[config.mk]
export PLATFORM = ihp-sg13g2
export DESIGN_NAME = udp_decoder
export DESIGN_NICKNAME = d
export VERILOG_FILES = /design/src/rtl/udp_decoder.sv
export SDC_FILE = /design/constraint.sdc
export NUM_CORES = 1
export LEC_CHECK = 0
export BUFFER_PORTS_ARGS = -buffer_cell sg13g2_buf_2
export CAP_MARGIN = 20
export CORE_UTILIZATION = 56
export DETAILED_ROUTE_END_ITERATION = 16
export PLACE_DENSITY = 0.88
export RECOVER_POWER = 50
export SLEW_MARGIN = 20
export SYNTH_ARGS = -nofsm -noshare
export SYNTH_HDL_FRONTEND = slang
export SYNTH_SLANG_ARGS = --single-unit
[constraint.sdc]
create_clock -name clk -period 4 [get_ports clk]
set_input_delay 0.2 -clock clk [delete_from_list [all_inputs] [get_ports clk]]
set_output_delay 0.2 -clock clk [all_outputs]
set_load 0.02 [all_outputs]
[src/rtl/udp_decoder.sv]
// UDP stage behind the IPv4 decoder: parses the 8-byte UDP header, forwards the
// payload with tail bytes masked, and checks the UDP checksum over the pseudo-header.
module udp_decoder #(
    parameter logic [7:0] UDP_PROTO = 8'd17
) (
    input  logic        clk,
    input  logic        reset,
    input  logic [31:0] in_data,
    input  logic        in_wr_en,
    input  logic        in_fin,
    input  logic        in_ok,
    input  logic [31:0] src_ip,
    input  logic [31:0] dest_ip,
    input  logic [7:0]  protocol,
    output logic [15:0] src_port,
    output logic [15:0] dest_port,
    output logic [15:0] udp_length,
    output logic [15:0] udp_chks,
    output logic [31:0] data_out,
    output logic        wr_en,
    output logic        fin,
    output logic        ok
);

    typedef enum logic [2:0] {
        IDLE    = 3'd0,
        HDR2    = 3'd1,
        DATA    = 3'd2,
        WAIT_IP = 3'd3,
        DONE    = 3'd4
    } state_t;

    state_t      state, state_nxt;
    logic [15:0] bytes_left;
    logic [31:0] acc;
    logic        trunc;
    logic        len_err;

    logic [15:0] len_in;
    logic [31:0] mask;
    logic [31:0] word_m;
    logic [16:0] word_sum;
    logic [31:0] preload;
    logic [16:0] fold1;
    logic [15:0] sum16;

    assign len_in = in_data[31:16];

    // Only the final payload word of a non-multiple-of-4 length is trimmed.
    always_comb begin
        mask = 32'hFFFF_FFFF;
        if (state == DATA) begin
            case (bytes_left)
                16'd1:   mask = 32'hFF00_0000;
                16'd2:   mask = 32'hFFFF_0000;
                16'd3:   mask = 32'hFFFF_FF00;
                default: mask = 32'hFFFF_FFFF;
            endcase
        end
        word_m = in_data & mask;
    end

    assign word_sum = {1'b0, word_m[31:16]} + {1'b0, word_m[15:0]};
    assign preload  = {16'h0, src_ip[31:16]}  + {16'h0, src_ip[15:0]}
                    + {16'h0, dest_ip[31:16]} + {16'h0, dest_ip[15:0]}
                    + 32'h0000_0011;

    // Second fold cannot carry again: the first fold is at most 0x1FFFE.
    assign fold1 = {1'b0, acc[31:16]} + {1'b0, acc[15:0]};
    assign sum16 = fold1[15:0] + {15'h0, fold1[16]};

    always_ff @(posedge clk) begin
        if (reset) state <= IDLE;
        else       state <= state_nxt;
    end

    always_comb begin
        state_nxt = state;
        case (state)
            IDLE: begin
                if (in_fin)        state_nxt = DONE;
                else if (in_wr_en) state_nxt = HDR2;
            end
            HDR2: begin
                if (in_fin)        state_nxt = DONE;
                else if (in_wr_en) state_nxt = (len_in <= 16'd8) ? WAIT_IP : DATA;
            end
            DATA: begin
                if (in_fin)                                 state_nxt = DONE;
                else if (in_wr_en && bytes_left <= 16'd4)   state_nxt = WAIT_IP;
            end
            WAIT_IP: begin
                if (in_fin) state_nxt = DONE;
            end
            DONE:    state_nxt = DONE;
            default: state_nxt = IDLE;
        endcase
    end

    always_ff @(posedge clk) begin
        if (reset) begin
            src_port   <= '0;
            dest_port  <= '0;
            udp_length <= '0;
            udp_chks   <= '0;
            data_out   <= '0;
            wr_en      <= 1'b0;
            fin        <= 1'b0;
            ok         <= 1'b0;
            bytes_left <= '0;
            acc        <= '0;
            trunc      <= 1'b0;
            len_err    <= 1'b0;
        end else begin
            wr_en <= 1'b0;
            case (state)
                IDLE: begin
                    if (in_fin) begin
                        fin   <= 1'b1;
                        trunc <= 1'b1;
                    end else if (in_wr_en) begin
                        src_port  <= in_data[31:16];
                        dest_port <= in_data[15:0];
                        acc       <= preload + {15'h0, word_sum};
                    end
                end
                HDR2: begin
                    if (in_fin) begin
                        fin   <= 1'b1;
                        trunc <= 1'b1;
                    end else if (in_wr_en) begin
                        udp_length <= len_in;
                        udp_chks   <= in_data[15:0];
                        acc        <= acc + {16'h0, len_in} + {15'h0, word_sum};
                        bytes_left <= (len_in > 16'd8) ? len_in - 16'd8 : 16'd0;
                        len_err    <= (len_in < 16'd8);
                    end
                end
                DATA: begin
                    if (in_fin) begin
                        fin   <= 1'b1;
                        trunc <= 1'b1;
                    end else if (in_wr_en) begin
                        data_out   <= word_m;
                        wr_en      <= 1'b1;
                        acc        <= acc + {15'h0, word_sum};
                        bytes_left <= (bytes_left > 16'd4) ? bytes_left - 16'd4 : 16'd0;
                    end
                end
                WAIT_IP: begin
                    if (in_fin) fin <= 1'b1;
                end
                DONE: begin
                    ok <= in_ok & (protocol == UDP_PROTO) & ~trunc & ~len_err
                        & ((udp_chks == 16'h0) | (sum16 == 16'hFFFF));
                end
                default: ;
            endcase
        end
    end

endmodule

[ihp-sg13g2_excerpts/config.mk]
# Some lines of ihp-sg13g2/config.mk
# The design's config.mk overrides what is set with ?=.
export DONT_USE_CELLS += \
sg13g2_lgcp_1 \
sg13g2_sighold \
sg13g2_slgcp_1 \
sg13g2_dfrbp_2
export IO_PLACER_V ?= Metal2
export IO_PLACER_H ?= Metal3
export MIN_ROUTING_LAYER    ?= Metal2
export MAX_ROUTING_LAYER    ?= Metal5
[ihp-sg13g2_excerpts/tech.lef]
# Some lines of ihp-sg13g2/lef/sg13g2_tech.lef
LAYER Metal1
  TYPE ROUTING ;
  DIRECTION HORIZONTAL ;
  PITCH 0.42 ;
  WIDTH 0.16 ;
END Metal1
LAYER Metal2
  TYPE ROUTING ;
  DIRECTION VERTICAL ;
  PITCH 0.48 ;
  WIDTH 0.20 ;
END Metal2
LAYER Metal3
  TYPE ROUTING ;
  DIRECTION HORIZONTAL ;
  PITCH 0.42 ;
  WIDTH 0.20 ;
END Metal3
LAYER Metal4
  TYPE ROUTING ;
  DIRECTION VERTICAL ;
  PITCH 0.48 ;
  WIDTH 0.20 ;
END Metal4
LAYER Metal5
  TYPE ROUTING ;
  DIRECTION HORIZONTAL ;
  PITCH 0.42 ;
  WIDTH 0.20 ;
END Metal5
# Some lines of ihp-sg13g2/lef/sg13g2_stdcell.lef
SITE CoreSite
  CLASS CORE ;
  SIZE 0.48 BY 3.78 ;
END CoreSite
[ihp-sg13g2_excerpts/setRC.tcl]
# Some lines of ihp-sg13g2/setRC.tcl
# Resistance in kohm and capacitance in pF, per um of wire. Final timing uses extracted values instead.
set_layer_rc -layer Metal2 -resistance 2.53519E-03 -capacitance 1.69121E-04
set_layer_rc -layer Metal3 -resistance 1.54329E-03 -capacitance 1.82832E-04
set_layer_rc -layer Metal4 -resistance 6.31424E-04 -capacitance 1.66454E-04
set_layer_rc -layer Metal5 -resistance 6.84051E-04 -capacitance 8.57431E-05
set_wire_rc -signal -resistance 2.07259E-03 -capacitance 1.73072E-04
set_wire_rc -clock -resistance 2.48603E-03 -capacitance 1.44812E-04
[ihp-sg13g2_excerpts/cells.lib]
/* An excerpt, not the whole library; the values are those that the flow read. Cells: for some kinds
   of gate, the type with the most instances after synthesis (run 1). It also covers part of the
   worst setup path after synthesis (run 1). Some of that path's arcs have their delay table, with
   only the index points near the path's slews and loads. Where several tables fit an arc's edges,
   the slowest sets its delay; tables that set no delay on this path are left out. The other tables
   are samples, cut to their first index points. Everything else is left out. */
/* ihp-sg13g2/lib/sg13g2_stdcell_typ_1p20V_25C.lib */
library (sg13g2_stdcell_typ_1p20V_25C) {
  delay_model : table_lookup;
  capacitive_load_unit (1,pf);
  leakage_power_unit : "1pW";
  time_unit : "1ns";
  voltage_unit : "1V";
  nom_temperature : 25;
  nom_voltage : 1.2;
  operating_conditions (sg13g2_stdcell_typ_1p20V_25C) {
    process : 1;
    temperature : 25;
    voltage : 1.2;
  }
  power_lut_template (POWER_7x7ds1) {
    variable_1 : input_transition_time;
    variable_2 : total_output_net_capacitance;
  }
  lu_table_template (TIMING_DELAY_7x7ds1) {
    variable_1 : input_net_transition;
    variable_2 : total_output_net_capacitance;
  }
  cell (sg13g2_a21oi_1) {
    area : 9.072;
    cell_leakage_power : 114.477;
    pin (Y) {
      direction : "output";
      function : "!((A1*A2)+B1)";
      max_capacitance : 0.3;
      internal_power () {
        related_pin : "B1";
        rise_power (POWER_7x7ds1) {
          index_1 ("0.0186, 0.0966");
          index_2 ("0.001, 0.0234, 0.039");
          values ( \
            "0.00220478, 0.00264468, 0.0026041", \
            "0.00214634, 0.00240001, 0.00244723" \
          );
        }
      }
    }
    pin (A1) {
      direction : "input";
      capacitance : 0.00301392;
      rise_capacitance : 0.00298592;
      fall_capacitance : 0.00304192;
    }
    pin (A2) {
      direction : "input";
      capacitance : 0.00304949;
      rise_capacitance : 0.00309582;
      fall_capacitance : 0.00300316;
    }
    pin (B1) {
      direction : "input";
      capacitance : 0.00287829;
      rise_capacitance : 0.0029488;
      fall_capacitance : 0.00280779;
    }
  }
  cell (sg13g2_a221oi_1) {
    area : 14.5152;
    pin (Y) {
      direction : "output";
      function : "!((A1*A2)+(B1*B2)+C1)";
      max_capacitance : 0.3;
      timing () {
        related_pin : "B1";
        timing_sense : negative_unate;
        timing_type : combinational;
        when : "(A1 * !A2 * B2 * !C1)";
        cell_rise (TIMING_DELAY_7x7ds1) {
          index_1 ("0.0186, 0.0966");
          index_2 ("0.001, 0.0234");
          values ( \
            "0.0954356, 0.296232", \
            "0.122105, 0.32595" \
          );
        }
      }
    }
    pin (A1) {
      direction : "input";
      capacitance : 0.00296655;
      rise_capacitance : 0.00294125;
      fall_capacitance : 0.00299185;
    }
    pin (A2) {
      direction : "input";
      capacitance : 0.00300247;
      rise_capacitance : 0.00305076;
      fall_capacitance : 0.00295419;
    }
    pin (B1) {
      direction : "input";
      capacitance : 0.00292453;
      rise_capacitance : 0.00291621;
      fall_capacitance : 0.00293285;
    }
    pin (B2) {
      direction : "input";
      capacitance : 0.00302059;
      rise_capacitance : 0.00308525;
      fall_capacitance : 0.00295594;
    }
    pin (C1) {
      direction : "input";
      capacitance : 0.0028559;
      rise_capacitance : 0.00293337;
      fall_capacitance : 0.00277843;
    }
  }
  cell (sg13g2_buf_1) {
    area : 7.2576;
    cell_leakage_power : 110.317;
    pin (X) {
      direction : "output";
      function : "A";
      max_capacitance : 0.3;
    }
    pin (A) {
      direction : "input";
      capacitance : 0.00226339;
      rise_capacitance : 0.00229273;
      fall_capacitance : 0.00223405;
    }
  }
  cell (sg13g2_buf_2) {
    area : 9.072;
    pin (X) {
      direction : "output";
      function : "A";
      max_capacitance : 0.6;
      timing () {
        related_pin : "A";
        timing_sense : positive_unate;
        timing_type : combinational;
        cell_fall (TIMING_DELAY_7x7ds1) {
          index_1 ("0.0186, 0.0966, 0.174");
          index_2 ("0.001, 0.0468");
          values ( \
            "0.0610477, 0.122568", \
            "0.0973287, 0.160149", \
            "0.121182, 0.185907" \
          );
        }
      }
    }
    pin (A) {
      direction : "input";
      capacitance : 0.00261926;
      rise_capacitance : 0.002663;
      fall_capacitance : 0.00257552;
    }
  }
  cell (sg13g2_dfrbpq_1) {
    area : 48.9888;
    pin (Q) {
      direction : "output";
      function : "IQ";
      max_capacitance : 0.3;
      timing () {
        related_pin : "CLK";
        timing_sense : non_unate;
        timing_type : rising_edge;
        cell_fall (TIMING_DELAY_7x7ds1) {
          index_1 ("0.0186, 0.0966");
          index_2 ("0.001, 0.0234, 0.039");
          values ( \
            "0.154285, 0.209118, 0.243731", \
            "0.191894, 0.246853, 0.281603" \
          );
        }
      }
    }
    pin (CLK) {
      direction : "input";
      capacitance : 0.00276968;
      rise_capacitance : 0.00296935;
      fall_capacitance : 0.00253673;
    }
    pin (D) {
      direction : "input";
      capacitance : 0.00141962;
      rise_capacitance : 0.00140953;
      fall_capacitance : 0.00142972;
    }
    pin (RESET_B) {
      direction : "input";
      capacitance : 0.00508666;
      rise_capacitance : 0.00509659;
      fall_capacitance : 0.00507838;
    }
    ff (IQ,IQN) {
      clear : "RESET_B'";
      clocked_on : "CLK";
      next_state : "D";
    }
  }
  cell (sg13g2_nand2_1) {
    area : 7.2576;
    cell_leakage_power : 81.2456;
    pin (Y) {
      direction : "output";
      function : "!(A*B)";
      max_capacitance : 0.3;
    }
    pin (A) {
      direction : "input";
      capacitance : 0.00288593;
      rise_capacitance : 0.00292764;
      fall_capacitance : 0.00284422;
    }
    pin (B) {
      direction : "input";
      capacitance : 0.00297812;
      rise_capacitance : 0.00309603;
      fall_capacitance : 0.0028602;
    }
  }
  cell (sg13g2_nand4_1) {
    area : 10.8864;
    pin (Y) {
      direction : "output";
      function : "!(A*B*C*D)";
      max_capacitance : 0.3;
      timing () {
        related_pin : "A";
        timing_sense : negative_unate;
        timing_type : combinational;
        cell_rise (TIMING_DELAY_7x7ds1) {
          index_1 ("0.0186, 0.0966, 0.174");
          index_2 ("0.001, 0.0234");
          values ( \
            "0.0272544, 0.0907524", \
            "0.0525253, 0.133998", \
            "0.0650716, 0.168484" \
          );
        }
      }
    }
    pin (A) {
      direction : "input";
      capacitance : 0.00287103;
      rise_capacitance : 0.00290247;
      fall_capacitance : 0.00283958;
    }
    pin (B) {
      direction : "input";
      capacitance : 0.00301034;
      rise_capacitance : 0.00310698;
      fall_capacitance : 0.00291369;
    }
    pin (C) {
      direction : "input";
      capacitance : 0.00302907;
      rise_capacitance : 0.00313842;
      fall_capacitance : 0.00291972;
    }
    pin (D) {
      direction : "input";
      capacitance : 0.00299934;
      rise_capacitance : 0.00312127;
      fall_capacitance : 0.00287742;
    }
  }
  cell (sg13g2_nor2_1) {
    area : 7.2576;
    cell_leakage_power : 82.9235;
    pin (Y) {
      direction : "output";
      function : "!(A+B)";
      max_capacitance : 0.3;
    }
    pin (A) {
      direction : "input";
      capacitance : 0.00304068;
      rise_capacitance : 0.00301218;
      fall_capacitance : 0.00306918;
    }
    pin (B) {
      direction : "input";
      capacitance : 0.00291906;
      rise_capacitance : 0.00299277;
      fall_capacitance : 0.00284534;
    }
  }
  cell (sg13g2_nor4_2) {
    area : 21.7728;
    pin (Y) {
      direction : "output";
      function : "!(A+B+C+D)";
      max_capacitance : 0.6;
      timing () {
        related_pin : "C";
        timing_sense : negative_unate;
        timing_type : combinational;
        cell_rise (TIMING_DELAY_7x7ds1) {
          index_1 ("0.0186, 0.0966, 0.174");
          index_2 ("0.001, 0.0468");
          values ( \
            "0.0914896, 0.366506", \
            "0.115165, 0.392629", \
            "0.13108, 0.416917" \
          );
        }
      }
    }
    pin (A) {
      direction : "input";
      capacitance : 0.00575888;
      rise_capacitance : 0.00569235;
      fall_capacitance : 0.0058254;
    }
    pin (B) {
      direction : "input";
      capacitance : 0.00571716;
      rise_capacitance : 0.00569981;
      fall_capacitance : 0.0057345;
    }
    pin (C) {
      direction : "input";
      capacitance : 0.00567206;
      rise_capacitance : 0.00570015;
      fall_capacitance : 0.00564397;
    }
    pin (D) {
      direction : "input";
      capacitance : 0.00553397;
      rise_capacitance : 0.00571868;
      fall_capacitance : 0.00534926;
    }
  }
  cell (sg13g2_or4_1) {
    area : 14.5152;
    pin (X) {
      direction : "output";
      function : "(A+B+C+D)";
      max_capacitance : 0.3;
      timing () {
        related_pin : "B";
        timing_sense : positive_unate;
        timing_type : combinational;
        cell_fall (TIMING_DELAY_7x7ds1) {
          index_1 ("0.0186, 0.0966");
          index_2 ("0.001, 0.0234");
          values ( \
            "0.181325, 0.268258", \
            "0.207851, 0.294941" \
          );
        }
      }
    }
    pin (A) {
      direction : "input";
      capacitance : 0.00258785;
      rise_capacitance : 0.00260102;
      fall_capacitance : 0.00257468;
    }
    pin (B) {
      direction : "input";
      capacitance : 0.00249715;
      rise_capacitance : 0.00253225;
      fall_capacitance : 0.00246206;
    }
    pin (C) {
      direction : "input";
      capacitance : 0.00246439;
      rise_capacitance : 0.00251537;
      fall_capacitance : 0.00241342;
    }
    pin (D) {
      direction : "input";
      capacitance : 0.00238229;
      rise_capacitance : 0.00248657;
      fall_capacitance : 0.00227801;
    }
  }
  cell (sg13g2_xnor2_1) {
    area : 14.5152;
    cell_leakage_power : 194.767;
    pin (Y) {
      direction : "output";
      function : "!(A^B)";
      max_capacitance : 0.3;
      internal_power () {
        related_pin : "B";
        rise_power (POWER_7x7ds1) {
          index_1 ("0.0186, 0.0966");
          index_2 ("0.001, 0.0234");
          values ( \
            "0.00795466, 0.0079216", \
            "0.00761747, 0.00777512" \
          );
        }
      }
    }
    pin (A) {
      direction : "input";
      capacitance : 0.00562179;
      rise_capacitance : 0.00565498;
      fall_capacitance : 0.0055886;
    }
    pin (B) {
      direction : "input";
      capacitance : 0.00508831;
      rise_capacitance : 0.00510961;
      fall_capacitance : 0.00506701;
    }
  }
}
# Cells and area after synthesis (run 1), for the excerpt's cell types
# synth_cell_usage
lib_cell,n,total_area_um2
nand2_1,343,2489.4
a21oi_1,277,2512.9
nor2_1,263,1908.7
buf_1,243,1763.6
xnor2_1,197,2859.5
dfrbpq_1,152,7446.3
buf_2,69,626.0
a221oi_1,65,943.5
nand4_1,41,446.3
or4_1,16,232.2
nor4_2,11,239.5
other types (27),981,10036.1
total,2658,31504.0

# Worst setup path after synthesis (run 1), arc by arc
# OpenSTA, ideal clock, no wires.
# synth_launch
path_type,reg2reg
launch_clk_at_ns,0.0000
# synth_arcs
lib_cell,arc,edge_in_out,input_transition_ns,fanout,load_cap_pF,arc_delay_ns
dfrbpq_1,CLK->Q,rise->fall,0.0000,1,0.0036,0.1515
buf_4,A->X,fall->fall,0.0218,6,0.0206,0.0775
nor4_2,B->Y,fall->rise,0.0307,3,0.0093,0.1604
nand4_1,C->Y,rise->fall,0.1407,1,0.0026,0.1282
buf_2,A->X,fall->fall,0.0808,2,0.0117,0.1046
buf_8,A->X,fall->fall,0.0331,10,0.0346,0.0818
o21ai_1,A1->Y,fall->rise,0.0289,2,0.0062,0.1070
a22oi_1,B2->Y,rise->fall,0.1058,1,0.0025,0.0689
or4_1,B->X,fall->fall,0.0584,1,0.0084,0.2237
buf_8,A->X,fall->fall,0.0594,6,0.0232,0.0904
nor4_2,C->Y,fall->rise,0.0256,1,0.0087,0.1400
buf_8,A->X,rise->rise,0.1438,8,0.0258,0.1187
[9 not listed],n/a,n/a,n/a,n/a,n/a,n/a
a221oi_1,B1->Y,fall->rise,0.0551,1,0.0027,0.1229
buf_2,A->X,rise->rise,0.1049,5,0.0155,0.1187
nand4_1,B->Y,rise->fall,0.0462,1,0.0028,0.0952
nand4_1,A->Y,fall->rise,0.0956,1,0.0039,0.0626
buf_4,A->X,rise->rise,0.0476,6,0.0268,0.1076
a21oi_2,A2->Y,rise->fall,0.0446,3,0.0173,0.0858
nor4_2,B->Y,fall->rise,0.0834,1,0.0087,0.1739
buf_8,A->X,rise->rise,0.1431,7,0.0218,0.1168
a22oi_1,B1->Y,rise->fall,0.0302,1,0.0036,0.0539
buf_4,A->X,fall->fall,0.0572,9,0.0236,0.0968
or4_1,B->X,fall->fall,0.0340,1,0.0031,0.1948
o21ai_1,B1->Y,fall->rise,0.0427,1,0.0014,0.0351
# synth_path_end
arrival_ns,3.6279
required_ns,3.8728
slack_ns,0.2449

==> impl_results.html, run 1 <==
<table>
<tr><th>Metric</th><th>Value</th></tr>
<tr><th colspan="2">STA</th></tr>
<tr><td>Final count of hold timing violations</td><td>0</td></tr>
<tr><td>Hold Worst Slack</td><td>around 0.048 ns</td></tr>
<tr><td>Post-route minimum period</td><td>about 4.3 ns</td></tr>
<tr><td>Unrepaired setup endpoints after global routing</td><td>yes</td></tr>
<tr><td>Final number of max-transition violations</td><td>0</td></tr>
<tr><td>Final Setup Violations</td><td>17</td></tr>
<tr><td>Part of the cycle the worst path needs</td><td>1.082</td></tr>
<tr><td>Fin Clk Skew</td><td>about 0.011 ns</td></tr>
<tr><td>Worst-Margin Slew</td><td>~0.75 ns</td></tr>
<tr><td>Number of max-fanout violations in the final report</td><td>1</td></tr>
<tr><td>Worst slew margin relative to its limit</td><td>0.6996</td></tr>
<tr><td>Final critical-path setup slack</td><td>-0.3284 ns</td></tr>
<tr><td>Highest Clock Rate</td><td>between 200 and 250 MHz</td></tr>
<tr><th colspan="2">Floorplanning</th></tr>
<tr><td>Number of tapcells</td><td>0</td></tr>
<tr><td>Height of the die</td><td>about 270 um</td></tr>
<tr><td>Num ports</td><td>approximately 210</td></tr>
<tr><td>Overall die area</td><td>about 74000 um2</td></tr>
<tr><td>Die width</td><td>roughly 270 um</td></tr>
<tr><td>Number of placement rows</td><td>62</td></tr>
<tr><td>Initial standard-cell utilization of the core</td><td>0.5681</td></tr>
<tr><td>CORE AREA</td><td>about 55000 um2</td></tr>
<tr><th colspan="2">Placed design</th></tr>
<tr><td>Number of buffers added on ports</td><td>a little over 200</td></tr>
<tr><td>Half-perimeter wire length after detailed placement</td><td>~69000 um</td></tr>
<tr><td>Routability cong.</td><td>0.5512</td></tr>
<tr><td>Placed inst area</td><td>~34000 um2</td></tr>
<tr><th colspan="2">Clock tree</th></tr>
<tr><td>Clock transition at the registers of the reported paths</td><td>around 0.03 ns</td></tr>
<tr><td>Clock Sink Count</td><td>around 150</td></tr>
<tr><td>TritonCTS clock tree</td><td>done</td></tr>
<tr><td>Maximum level of the CTS H-tree</td><td>5</td></tr>
<tr><td>Number of buffers on the longest clock path</td><td>3</td></tr>
<tr><td>TritonCTS Buffers</td><td>just under 50</td></tr>
<tr><td>Clock Tree Root</td><td>sg13g2_buf_8</td></tr>
<tr><td>Clock latency on the worst-skew pair</td><td>~0.37 ns</td></tr>
<tr><th colspan="2">Cells and area</th></tr>
<tr><td>Fraction of final layout cells sized beyond drive strength 1</td><td>0.1069</td></tr>
<tr><td>Final std cell area, no fill</td><td>~37000 um2</td></tr>
<tr><td>Fillcell total</td><td>~2800</td></tr>
<tr><td>Final antenna diode count</td><td>0</td></tr>
<tr><td>Synthesis-to-finish area growth</td><td>16.91%</td></tr>
<tr><td>Number of nets in the finished design</td><td>about 3300</td></tr>
<tr><td>Area taken by multi-input logic gates</td><td>20750 um2</td></tr>
<tr><td>Flip-flop and latch area</td><td>7463 um2</td></tr>
<tr><th colspan="2">Power</th></tr>
<tr><td>Total power density per cell area</td><td>about 190 nW/um2</td></tr>
<tr><td>Total Power</td><td>around 7 mW</td></tr>
<tr><td>Maximum resistive drop on vdd</td><td>slightly below 4000 uV</td></tr>
<tr><td>Leakage dissipation</td><td>approximately 1400 nW</td></tr>
<tr><th colspan="2">Outcome</th></tr>
<tr><td>Result of the run</td><td>finished, violations left</td></tr>
<tr><td>Failing checks</td><td>fanout limit, setup timing</td></tr>
<tr><th colspan="2">Setup path</th></tr>
<tr><td>Reg-to-Reg Start</td><td>bytes_left[10]</td></tr>
<tr><td>Origin of the worst setup path</td><td>bytes_left[10]</td></tr>
<tr><td>CP Class</td><td>flip-flop to flip-flop</td></tr>
<tr><td>Startpoint kind of the worst setup timing path</td><td>flip-flop</td></tr>
<tr><td>Worst-path maximum fanout</td><td>7</td></tr>
<tr><td>Capture instance of the worst register-to-register path</td><td>acc[20]</td></tr>
<tr><td>Crit path DAT</td><td>roughly 4.6 ns</td></tr>
<tr><td>Data required time at the worst endpoint</td><td>4.24 ns</td></tr>
<tr><td>CP Capture Type</td><td>flip-flop</td></tr>
<tr><td>Number of cells on the worst reg-to-reg path</td><td>27</td></tr>
<tr><td>Setup slack of the worst register-to-register path</td><td>-0.33 ns</td></tr>
<tr><td>Capturing element of the worst setup path</td><td>acc[20]</td></tr>
<tr><th colspan="2">Routing</th></tr>
<tr><td>Post-route Metal2 wirelength</td><td>between 40000 and 50000 um</td></tr>
<tr><td>Vias</td><td>~22000</td></tr>
<tr><td>Total length of routed Metal3 wires</td><td>between 30000 and 40000 um</td></tr>
<tr><td>Total DRC errors in the routed layout</td><td>0</td></tr>
<tr><td>Antenna viol nets, final</td><td>0</td></tr>
<tr><td>Avg Vias per Cell</td><td>a little under 7</td></tr>
<tr><td>Violation count after the first detailed-route iteration</td><td>2292</td></tr>
<tr><td>Routed WL per cell</td><td>between 20 and 30 um</td></tr>
<tr><td>WL final</td><td>~90000 um</td></tr>
<tr><td>Pre-antenna DRT Iters</td><td>5</td></tr>
<tr><td>Metal4 wirelength from detailed routing</td><td>14200 um</td></tr>
<tr><th colspan="2">Logic synthesis</th></tr>
<tr><td>Primary flip-flop cell chosen by synthesis mapping</td><td>sg13g2_dfrbpq_1</td></tr>
<tr><td>Post-synthesis register bit count</td><td>between 150 and 200</td></tr>
<tr><td>Post-synthesis compound-gate area fraction</td><td>0.2160</td></tr>
<tr><td>Part of the Yosys area used for sequential elements</td><td>0.2364</td></tr>
<tr><td>Combinational family with the most area after synthesis</td><td>simple AND/OR/NAND/NOR gates</td></tr>
<tr><td>Synthesized cell area</td><td>31510 um2</td></tr>
<tr><td>Xor and xnor area share after synthesis</td><td>0.1055</td></tr>
<tr><td>Mux cell area share after synthesis</td><td>0.01561</td></tr>
<tr><td>Warnings from Yosys</td><td>1</td></tr>
<tr><td>Synthesized instance count</td><td>roughly 2700</td></tr>
<tr><td>Share of synthesized cell area in and, or, nand and nor gates</td><td>0.3132</td></tr>
<tr><td>Count of distinct cell types in the synthesized netlist</td><td>38</td></tr>
<tr><td>Mean instance size in the synthesized netlist</td><td>11.85 um2</td></tr>
<tr><th colspan="2">Job</th></tr>
<tr><td>Max Cap Viol</td><td>0</td></tr>
<tr><th colspan="2">GRT</th></tr>
<tr><td>Initial antenna violation count</td><td>0</td></tr>
<tr><td>Number of global-route vias before repair</td><td>between 15000 and 20000</td></tr>
<tr><td>Pin count of the biggest net entering global routing</td><td>17</td></tr>
<tr><td>Total grt overflow</td><td>0</td></tr>
<tr><td>GRT Resource Usage Total</td><td>0.1474</td></tr>
<tr><td>Global-route wire length before repair</td><td>131100 um</td></tr>
<tr><th colspan="2">Hold path</th></tr>
<tr><td>Worst hold path type</td><td>primary input to flip-flop</td></tr>
</table>
-- worst min path at each step --
| stage | cells after the start | endpoint | startpoint |
|---|---|---|---|
| 3_5_place_dp | 2 | dest_port[13] | dest_port[13] |
| 5_1_grt | 3 | src_port[1] | in_data[17] |
| 3_3_place_gp | 2 | dest_port[8] | dest_port[8] |
| 6_report | 3 | udp_length[1] | in_data[17] |
| 4_1_cts | 3 | udp_length[1] | in_data[17] |
| 2_1_floorplan | 1 | state[1] | in_fin |
-- synth_stat cells (5+ instances only) --
cell / number / share of area
sg13g2_or3_1: 15 / 0.0060
sg13g2_buf_2: 69 / 0.020
sg13g2_or2_1: 43 / 0.012
sg13g2_nor2_1: 263 / 0.061
sg13g2_a21oi_2: 5 / 0.0023
sg13g2_nand2_2: 5 / 0.0017
sg13g2_and4_1: 8 / 0.0037
sg13g2_buf_8: 13 / 0.0097
sg13g2_and3_1: 25 / 0.010
sg13g2_a21o_1: 51 / 0.021
sg13g2_nand4_1: 41 / 0.014
sg13g2_nand3_1: 87 / 0.025
sg13g2_o21ai_1: 194 / 0.056
sg13g2_nand2b_1: 39 / 0.011
sg13g2_and2_1: 70 / 0.020
sg13g2_a22oi_1: 80 / 0.028
sg13g2_or4_1: 16 / 0.0074
sg13g2_a21oi_1: 277 / 0.080
sg13g2_nor4_2: 11 / 0.0076
sg13g2_nand3b_1: 12 / 0.0048
sg13g2_nor3_1: 65 / 0.019
sg13g2_nor2b_1: 37 / 0.011
sg13g2_nand2_1: 343 / 0.079
sg13g2_inv_1: 91 / 0.016
sg13g2_dfrbpq_1: 152 / 0.24
sg13g2_buf_4: 24 / 0.011
sg13g2_a221oi_1: 65 / 0.030
sg13g2_nor4_1: 45 / 0.016
sg13g2_buf_1: 243 / 0.056
sg13g2_mux2_1: 25 / 0.014
sg13g2_xnor2_1: 197 / 0.091
sg13g2_xor2_1: 32 / 0.015
sg13g2_nor3_2: 5 / 0.0026
-- worst max-delay path, cell delays in order (launching register included) --
cell	delay [ns]
sg13g2_dfrbpq_2	0.20
sg13g2_or4_1	0.26
sg13g2_nor4_2	0.23
sg13g2_buf_8	0.16
sg13g2_buf_8	0.08
sg13g2_a21oi_2	0.06
sg13g2_a22oi_1	0.15
sg13g2_buf_2	0.12
sg13g2_o21ai_1	0.09
sg13g2_or3_2	0.25
sg13g2_nor3_2	0.20
sg13g2_xnor2_1	0.17
sg13g2_buf_1	0.15
sg13g2_mux2_2	0.27
sg13g2_nor2_2	0.16
sg13g2_nand3_1	0.19
sg13g2_a21oi_1	0.19
sg13g2_nor4_2	0.11
sg13g2_nand3_1	0.07
sg13g2_nand4_1	0.22
sg13g2_o21ai_1	0.22
sg13g2_buf_1	0.13
sg13g2_buf_2	0.09
sg13g2_buf_1	0.08
sg13g2_nor4_2	0.04
sg13g2_o21ai_1	0.13
sg13g2_a22oi_1	0.10
sg13g2_a21oi_1	0.07
-- cell families after synthesis --
family / after synthesis
and+or+nand+nor: 1135
AOI/OAI and AO/OA: 672
buffers and inverters: 443
xor gates and xnor gates: 229
DFF: 152
muxes: 26
other: 1
-- power breakdown --
part           switching, mW  internal (mW)
registers             0.0443           2.13
logic                   1.71           1.22
clock network          0.580           1.19
-- what timing repair did --
item,CTS,global route
setup buffers,37,118
pin swaps,33,117
endpoints found under the setup margin,17,20
gates resized for setup,17,104
hold buffers,2,0
hold endpoints to repair,3,0
-- layout make-up --
class                           count  area share
Tie cell                          152     0.02995
Inverter                           94     0.01404
Timing Repair Buffer              664      0.1480
Clock inverter                      8    0.001182
Multi-Input combinational cell   2062      0.5634
Sequential cell                   152      0.2026
Clock buffer                       49     0.04084
-- per-stage QoR --
stage,std cells,utilization,setup TNS [ns],setup slack [ns]
2_1_floorplan,2809,-,0,0.2449
3_3_place_gp,2974,0.6083,0,0.08093
3_5_place_dp,2974,0.6083,-0.8484,-0.1005
4_1_cts,3070,0.6432,0,0.0003730
5_1_grt,3181,0.6642,-6.523,-0.4502
6_report,3181,0.6642,-4.255,-0.3284
-- flip-flops by register name (all words and copies together), names as in the netlist --
register and count:
acc 32, bytes_left 16, data_out 32, dest_port 16, fin 1, len_err 1, ok 1, src_port 16
state 3, trunc 1, udp_chks 16, udp_length 16, wr_en 1
-- cells in the final DEF, fill, tap and decap left out, drive strengths merged, types with 15 or more instances in the layout --
master | Yosys | layout
or2 | 43 | 43
xnor2 | 197 | 197
nand3 | 87 | 87
nand2b | 39 | 39
a221oi | 65 | 65
xor2 | 32 | 32
and2 | 70 | 70
buf | 349 | 711
inv | 94 | 102
a21oi | 282 | 282
mux2 | 25 | 25
and3 | 25 | 25
nand2 | 348 | 348
nor2b | 38 | 38
or4 | 16 | 16
a22oi | 80 | 80
a21o | 51 | 51
or3 | 15 | 15
o21ai | 194 | 194
tiehi | 1 | 152
nor3 | 70 | 70
nor4 | 56 | 56
dfrbpq | 152 | 152
nand4 | 41 | 41
nor2 | 267 | 267
-- layer usage --
layer / GRT usage / share of wire
Metal2: 0.3706 / 0.45
Metal3: 0.2112 / 0.39
Metal4: 0.02529 / 0.16
Metal5: 0.0004698 / 0.0086
(Power assumes the default switching activity.)
==> run 2, diff against run 1 <==
==> constraint.sdc (replaced) <==
create_clock -name clk -period 3.5 [get_ports clk]
set_input_delay 0.175 -clock clk [delete_from_list [all_inputs] [get_ports clk]]
set_output_delay 0.175 -clock clk [all_outputs]
set_load 0.02 [all_outputs]
==> run 2 against run 1 <==
  * The run still ends with fanout limit, setup timing unresolved
  * Register-to-register slack got worse by 0.74 ns
  * Clock power up 15%
  * Maximum frequency shrank 5.2%
  * Worst hold slack lost 0.0080 ns
  * Combinational power grew 33%
  * Setup slack worse by 0.74 ns
  * Via count up 11%
  * Highest routed layer unchanged
==> impl_results.html, run 2 (synthesis gave the netlist of run 1 again) <==
<table>
<tr><th>Metric</th><th>Value</th></tr>
<tr><th colspan="2">Clock tree</th></tr>
<tr><td>Clock latency on the worst-skew pair</td><td>0.38 ns (was 0.37 ns)</td></tr>
<tr><td>TritonCTS Buffers</td><td>49 (unchanged)</td></tr>
<tr><td>Number of buffers on the longest clock path</td><td>3 (unchanged)</td></tr>
<tr><td>Clock Tree Root</td><td>sg13g2_buf_8 (unchanged)</td></tr>
<tr><td>Clock Sink Count</td><td>152 (unchanged)</td></tr>
<tr><td>Maximum level of the CTS H-tree</td><td>5 (unchanged)</td></tr>
<tr><td>TritonCTS clock tree</td><td>done (unchanged)</td></tr>
<tr><td>Clock transition at the registers of the reported paths</td><td>0.03 ns (about the same)</td></tr>
<tr><th colspan="2">Cells and area</th></tr>
<tr><td>Most frequent cells in the layout</td><td>sg13g2_buf_1, sg13g2_nand2_1, sg13g2_a21oi_1 (unchanged)</td></tr>
<tr><td>Number of nets in the finished design</td><td>3651 (was 3284)</td></tr>
<tr><td>Fraction of final layout cells sized beyond drive strength 1</td><td>0.1229 (was 0.1069)</td></tr>
<tr><td>Largest registers ranked by flip-flop count</td><td>acc x32, data_out x32 (unchanged)</td></tr>
<tr><td>Most frequent standard cell in the layout excluding fill and tap cells</td><td>sg13g2_buf_1 (unchanged)</td></tr>
<tr><td>Synthesis-to-finish area growth</td><td>26.85% (was 16.91%)</td></tr>
<tr><td>Fillcell total</td><td>2481 (was 2778)</td></tr>
<tr><td>Final antenna diode count</td><td>0 (unchanged)</td></tr>
<tr><th colspan="2">GRT</th></tr>
<tr><td>Global-route wire length before repair</td><td>145900 um (was 131100 um)</td></tr>
<tr><td>Pin count of the biggest net entering global routing</td><td>17 (unchanged)</td></tr>
<tr><td>GRT Resource Usage Total</td><td>0.1655 (was 0.1474)</td></tr>
<tr><td>Number of global-route vias before repair</td><td>21280 (was 19230)</td></tr>
<tr><td>Initial antenna violation count</td><td>0 (unchanged)</td></tr>
<tr><td>Total grt overflow</td><td>0 (unchanged)</td></tr>
<tr><th colspan="2">Routing</th></tr>
<tr><td>Antenna viol nets, final</td><td>0 (unchanged)</td></tr>
<tr><td>WL final</td><td>102200 um (was 90880 um)</td></tr>
<tr><td>Total DRC errors in the routed layout</td><td>0 (unchanged)</td></tr>
<tr><td>Pre-antenna DRT Iters</td><td>5 (unchanged)</td></tr>
<tr><td>Metal4 wirelength from detailed routing</td><td>19720 um (was 14200 um)</td></tr>
<tr><td>Violation count after the first detailed-route iteration</td><td>2931 (was 2292)</td></tr>
<tr><td>Routed WL per cell</td><td>28.81 um (was 28.57 um)</td></tr>
<tr><td>Post-route Metal2 wirelength</td><td>43650 um (was 40580 um)</td></tr>
<tr><td>Total length of routed Metal3 wires</td><td>37950 um (was 35310 um)</td></tr>
<tr><td>Avg Vias per Cell</td><td>6.882 (was 6.902)</td></tr>
<tr><td>Vias</td><td>24420 (was 21960)</td></tr>
<tr><th colspan="2">Setup path</th></tr>
<tr><td>CP Capture Type</td><td>flip-flop (unchanged)</td></tr>
<tr><td>Cell at the slowest stage of the critical path</td><td>sg13g2_a221oi_1 (was sg13g2_mux2_2)</td></tr>
<tr><td>Startpoint kind of the worst setup timing path</td><td>flip-flop (unchanged)</td></tr>
<tr><td>Setup slack of the worst register-to-register path</td><td>-1.06 ns (was -0.33 ns)</td></tr>
<tr><td>Largest stage delay on the critical path</td><td>0.27 ns (about the same)</td></tr>
<tr><td>Number of cells on the worst reg-to-reg path</td><td>30 (was 27)</td></tr>
<tr><td>Worst-path maximum fanout</td><td>6 (was 7)</td></tr>
<tr><td>CP Class</td><td>flip-flop to flip-flop (unchanged)</td></tr>
<tr><td>Data required time at the worst endpoint</td><td>3.74 ns (was 4.24 ns)</td></tr>
<tr><td>Crit path DAT</td><td>4.80 ns (was 4.57 ns)</td></tr>
<tr><td>Reg-to-Reg Start</td><td>bytes_left[4] (was bytes_left[10])</td></tr>
<tr><td>Library cell appearing most often on the critical path</td><td>sg13g2_buf_2</td></tr>
<tr><td>Capture instance of the worst register-to-register path</td><td>acc[29] (was acc[20])</td></tr>
<tr><td>Origin of the worst setup path</td><td>bytes_left[4] (was bytes_left[10])</td></tr>
<tr><th colspan="2">Placed design</th></tr>
<tr><td>Routability cong.</td><td>0.5731 (was 0.5512)</td></tr>
<tr><td>Number of buffers added on ports</td><td>207 (unchanged)</td></tr>
<tr><td>Half-perimeter wire length after detailed placement</td><td>72790 um (was 68730 um)</td></tr>
<tr><th colspan="2">Power</th></tr>
<tr><td>Internal portion of total power</td><td>5.480 mW (was 4.542 mW)</td></tr>
<tr><td>Maximum resistive drop on vdd</td><td>5395 uV (was 3893 uV)</td></tr>
<tr><td>Total Power</td><td>8.427 mW (was 6.874 mW)</td></tr>
<tr><td>Clock network fraction of design power</td><td>0.243 (was 0.258)</td></tr>
<tr><td>Leakage dissipation</td><td>1258 nW (was 1389 nW)</td></tr>
<tr><td>Share of total power in sequential cells</td><td>0.295 (was 0.316)</td></tr>
<tr><td>Fraction of power consumed by combinational cells</td><td>0.463 (was 0.426)</td></tr>
<tr><td>Net switching power</td><td>2.946 mW (was 2.330 mW)</td></tr>
<tr><td>Switching share of power</td><td>0.3496 (was 0.3390)</td></tr>
<tr><td>Total power density per cell area</td><td>210.8 nW/um2 (was 186.6 nW/um2)</td></tr>
<tr><th colspan="2">Hold path</th></tr>
<tr><td>Hold Path Stages</td><td>3 (unchanged)</td></tr>
<tr><td>Hold wc startpoint</td><td>in_data[31] (was in_data[17])</td></tr>
<tr><td>Worst hold path type</td><td>primary input to flip-flop (unchanged)</td></tr>
<tr><td>Worst Hold Endpoint</td><td>data_out[31] (was udp_length[1])</td></tr>
<tr><th colspan="2">Floorplanning</th></tr>
<tr><td>Number of tapcells</td><td>0 (unchanged)</td></tr>
<tr><td>Height of the die</td><td>272.2 um (unchanged)</td></tr>
<tr><td>Num ports</td><td>208 (unchanged)</td></tr>
<tr><td>Number of placement rows</td><td>62 (unchanged)</td></tr>
<tr><td>Overall die area</td><td>74090 um2 (unchanged)</td></tr>
<tr><td>Initial standard-cell utilization of the core</td><td>0.5681 (unchanged)</td></tr>
<tr><td>CORE AREA</td><td>55460 um2 (unchanged)</td></tr>
<tr><td>Die width</td><td>272.2 um (unchanged)</td></tr>
<tr><th colspan="2">STA</th></tr>
<tr><td>Hold Worst Slack</td><td>0.03950 ns (was 0.04752 ns)</td></tr>
<tr><td>Unrepaired setup endpoints after global routing</td><td>yes (unchanged)</td></tr>
<tr><td>Sum Neg Setup Slack</td><td>-19.14 ns (was -4.255 ns)</td></tr>
<tr><td>Final Setup Violations</td><td>25 (was 17)</td></tr>
<tr><td>Worst slew margin relative to its limit</td><td>0.7880 (was 0.6996)</td></tr>
<tr><td>Worst-Margin Slew</td><td>0.5314 ns (was 0.7532 ns)</td></tr>
<tr><td>Fin Clk Skew</td><td>0.01366 ns (was 0.01052 ns)</td></tr>
<tr><td>Number of max-fanout violations in the final report</td><td>1 (unchanged)</td></tr>
<tr><td>Final number of max-transition violations</td><td>0 (unchanged)</td></tr>
<tr><td>Final critical-path setup slack</td><td>-1.065 ns (was -0.3284 ns)</td></tr>
<tr><td>Highest Clock Rate</td><td>219.1 MHz (was 231.0 MHz)</td></tr>
<tr><td>Post-route minimum period</td><td>4.565 ns (was 4.328 ns)</td></tr>
<tr><td>Part of the cycle the worst path needs</td><td>1.304 (was 1.082)</td></tr>
<tr><td>Final count of hold timing violations</td><td>0 (unchanged)</td></tr>
<tr><th colspan="2">Outcome</th></tr>
<tr><td>Result of the run</td><td>finished, violations left (unchanged)</td></tr>
<tr><td>Failing checks</td><td>fanout limit, setup timing (unchanged)</td></tr>
<tr><th colspan="2">Job</th></tr>
<tr><td>Max Cap Viol</td><td>0 (unchanged)</td></tr>
</table>
-- run 2: changes by cell type in the layout (fill, tap and decap cells not counted), sizes merged --
cell,previous run,this run
dlygate4sd3,2,5
buf,711,1075
-- run 2: worst max-delay path by stage --
stage,slack [ns],to,cells after the start
2_1_floorplan,-0.16,acc[31],31
3_3_place_gp,-0.25,acc[15],26
3_5_place_dp,-0.49,acc[23],26
4_1_cts,-0.26,acc[25],26
5_1_grt,-1.22,acc[29],28
6_report,-1.06,acc[29],30
-- run 2: timing repair --
item	4_1_cts	5_1_grt
resized for setup	97	66
pin swaps	104	90
hold buffers	5	0
setup endpoints to repair	22	28
setup buffers	127	64
hold endpoints to repair	10	0
-- run 2: final cells by class --
type                    instances  area, um2  area share
clock inverters                 8      43.55    0.001090
flip-flops and latches        152       7464      0.1868
tie cells                     152       1103     0.02760
multi-input cells            2062      20990      0.5251
repair buffers               1031       8352      0.2090
inverters                      94      515.3     0.01289
clock buffers                  49       1504     0.03763
-- run 2: metal layers --
metal / global-route usage / vias up / part of all wire
Metal5: 0.0001410 / - / 0.0087
Metal3: 0.2268 / 2691 / 0.37
Metal1: - / 10740 / -
Metal4: 0.04397 / 153 / 0.19
Metal2: 0.4145 / 10830 / 0.43
-- run 2: per-stage QoR --
stage / util / cells / instance area, um2 / worst slack (ns)
2_1_floorplan: - / 2809 / 32640 / -0.1560
3_3_place_gp: 0.6590 / 3323 / 36550 / -0.2455
3_5_place_dp: 0.6590 / 3323 / 36550 / -0.4934
4_1_cts: 0.7137 / 3509 / 39580 / -0.2645
5_1_grt: 0.7207 / 3548 / 39970 / -1.216
6_report: 0.7207 / 3548 / 39970 / -1.065
-- run 2: power by group through the flow --
stage	registers, mW	logic [mW]	clock network, mW
global placement	2.49	3.03	0
finish	2.48	3.90	2.04
detailed placement	2.50	3.20	0
global route	2.49	4.19	2.11
floorplan	2.47	2.31	0
CTS	2.48	3.53	2.01
-- run 2: worst max-delay path: cells and delay by family (launching register included) --
family	cells	cell delay (ns)
DFF	1	0.19
xor gates and xnor gates	2	0.35
and+or+nand+nor	10	1.42
AOI/OAI and AO/OA	7	1.32
buffers and inverters	11	1.18
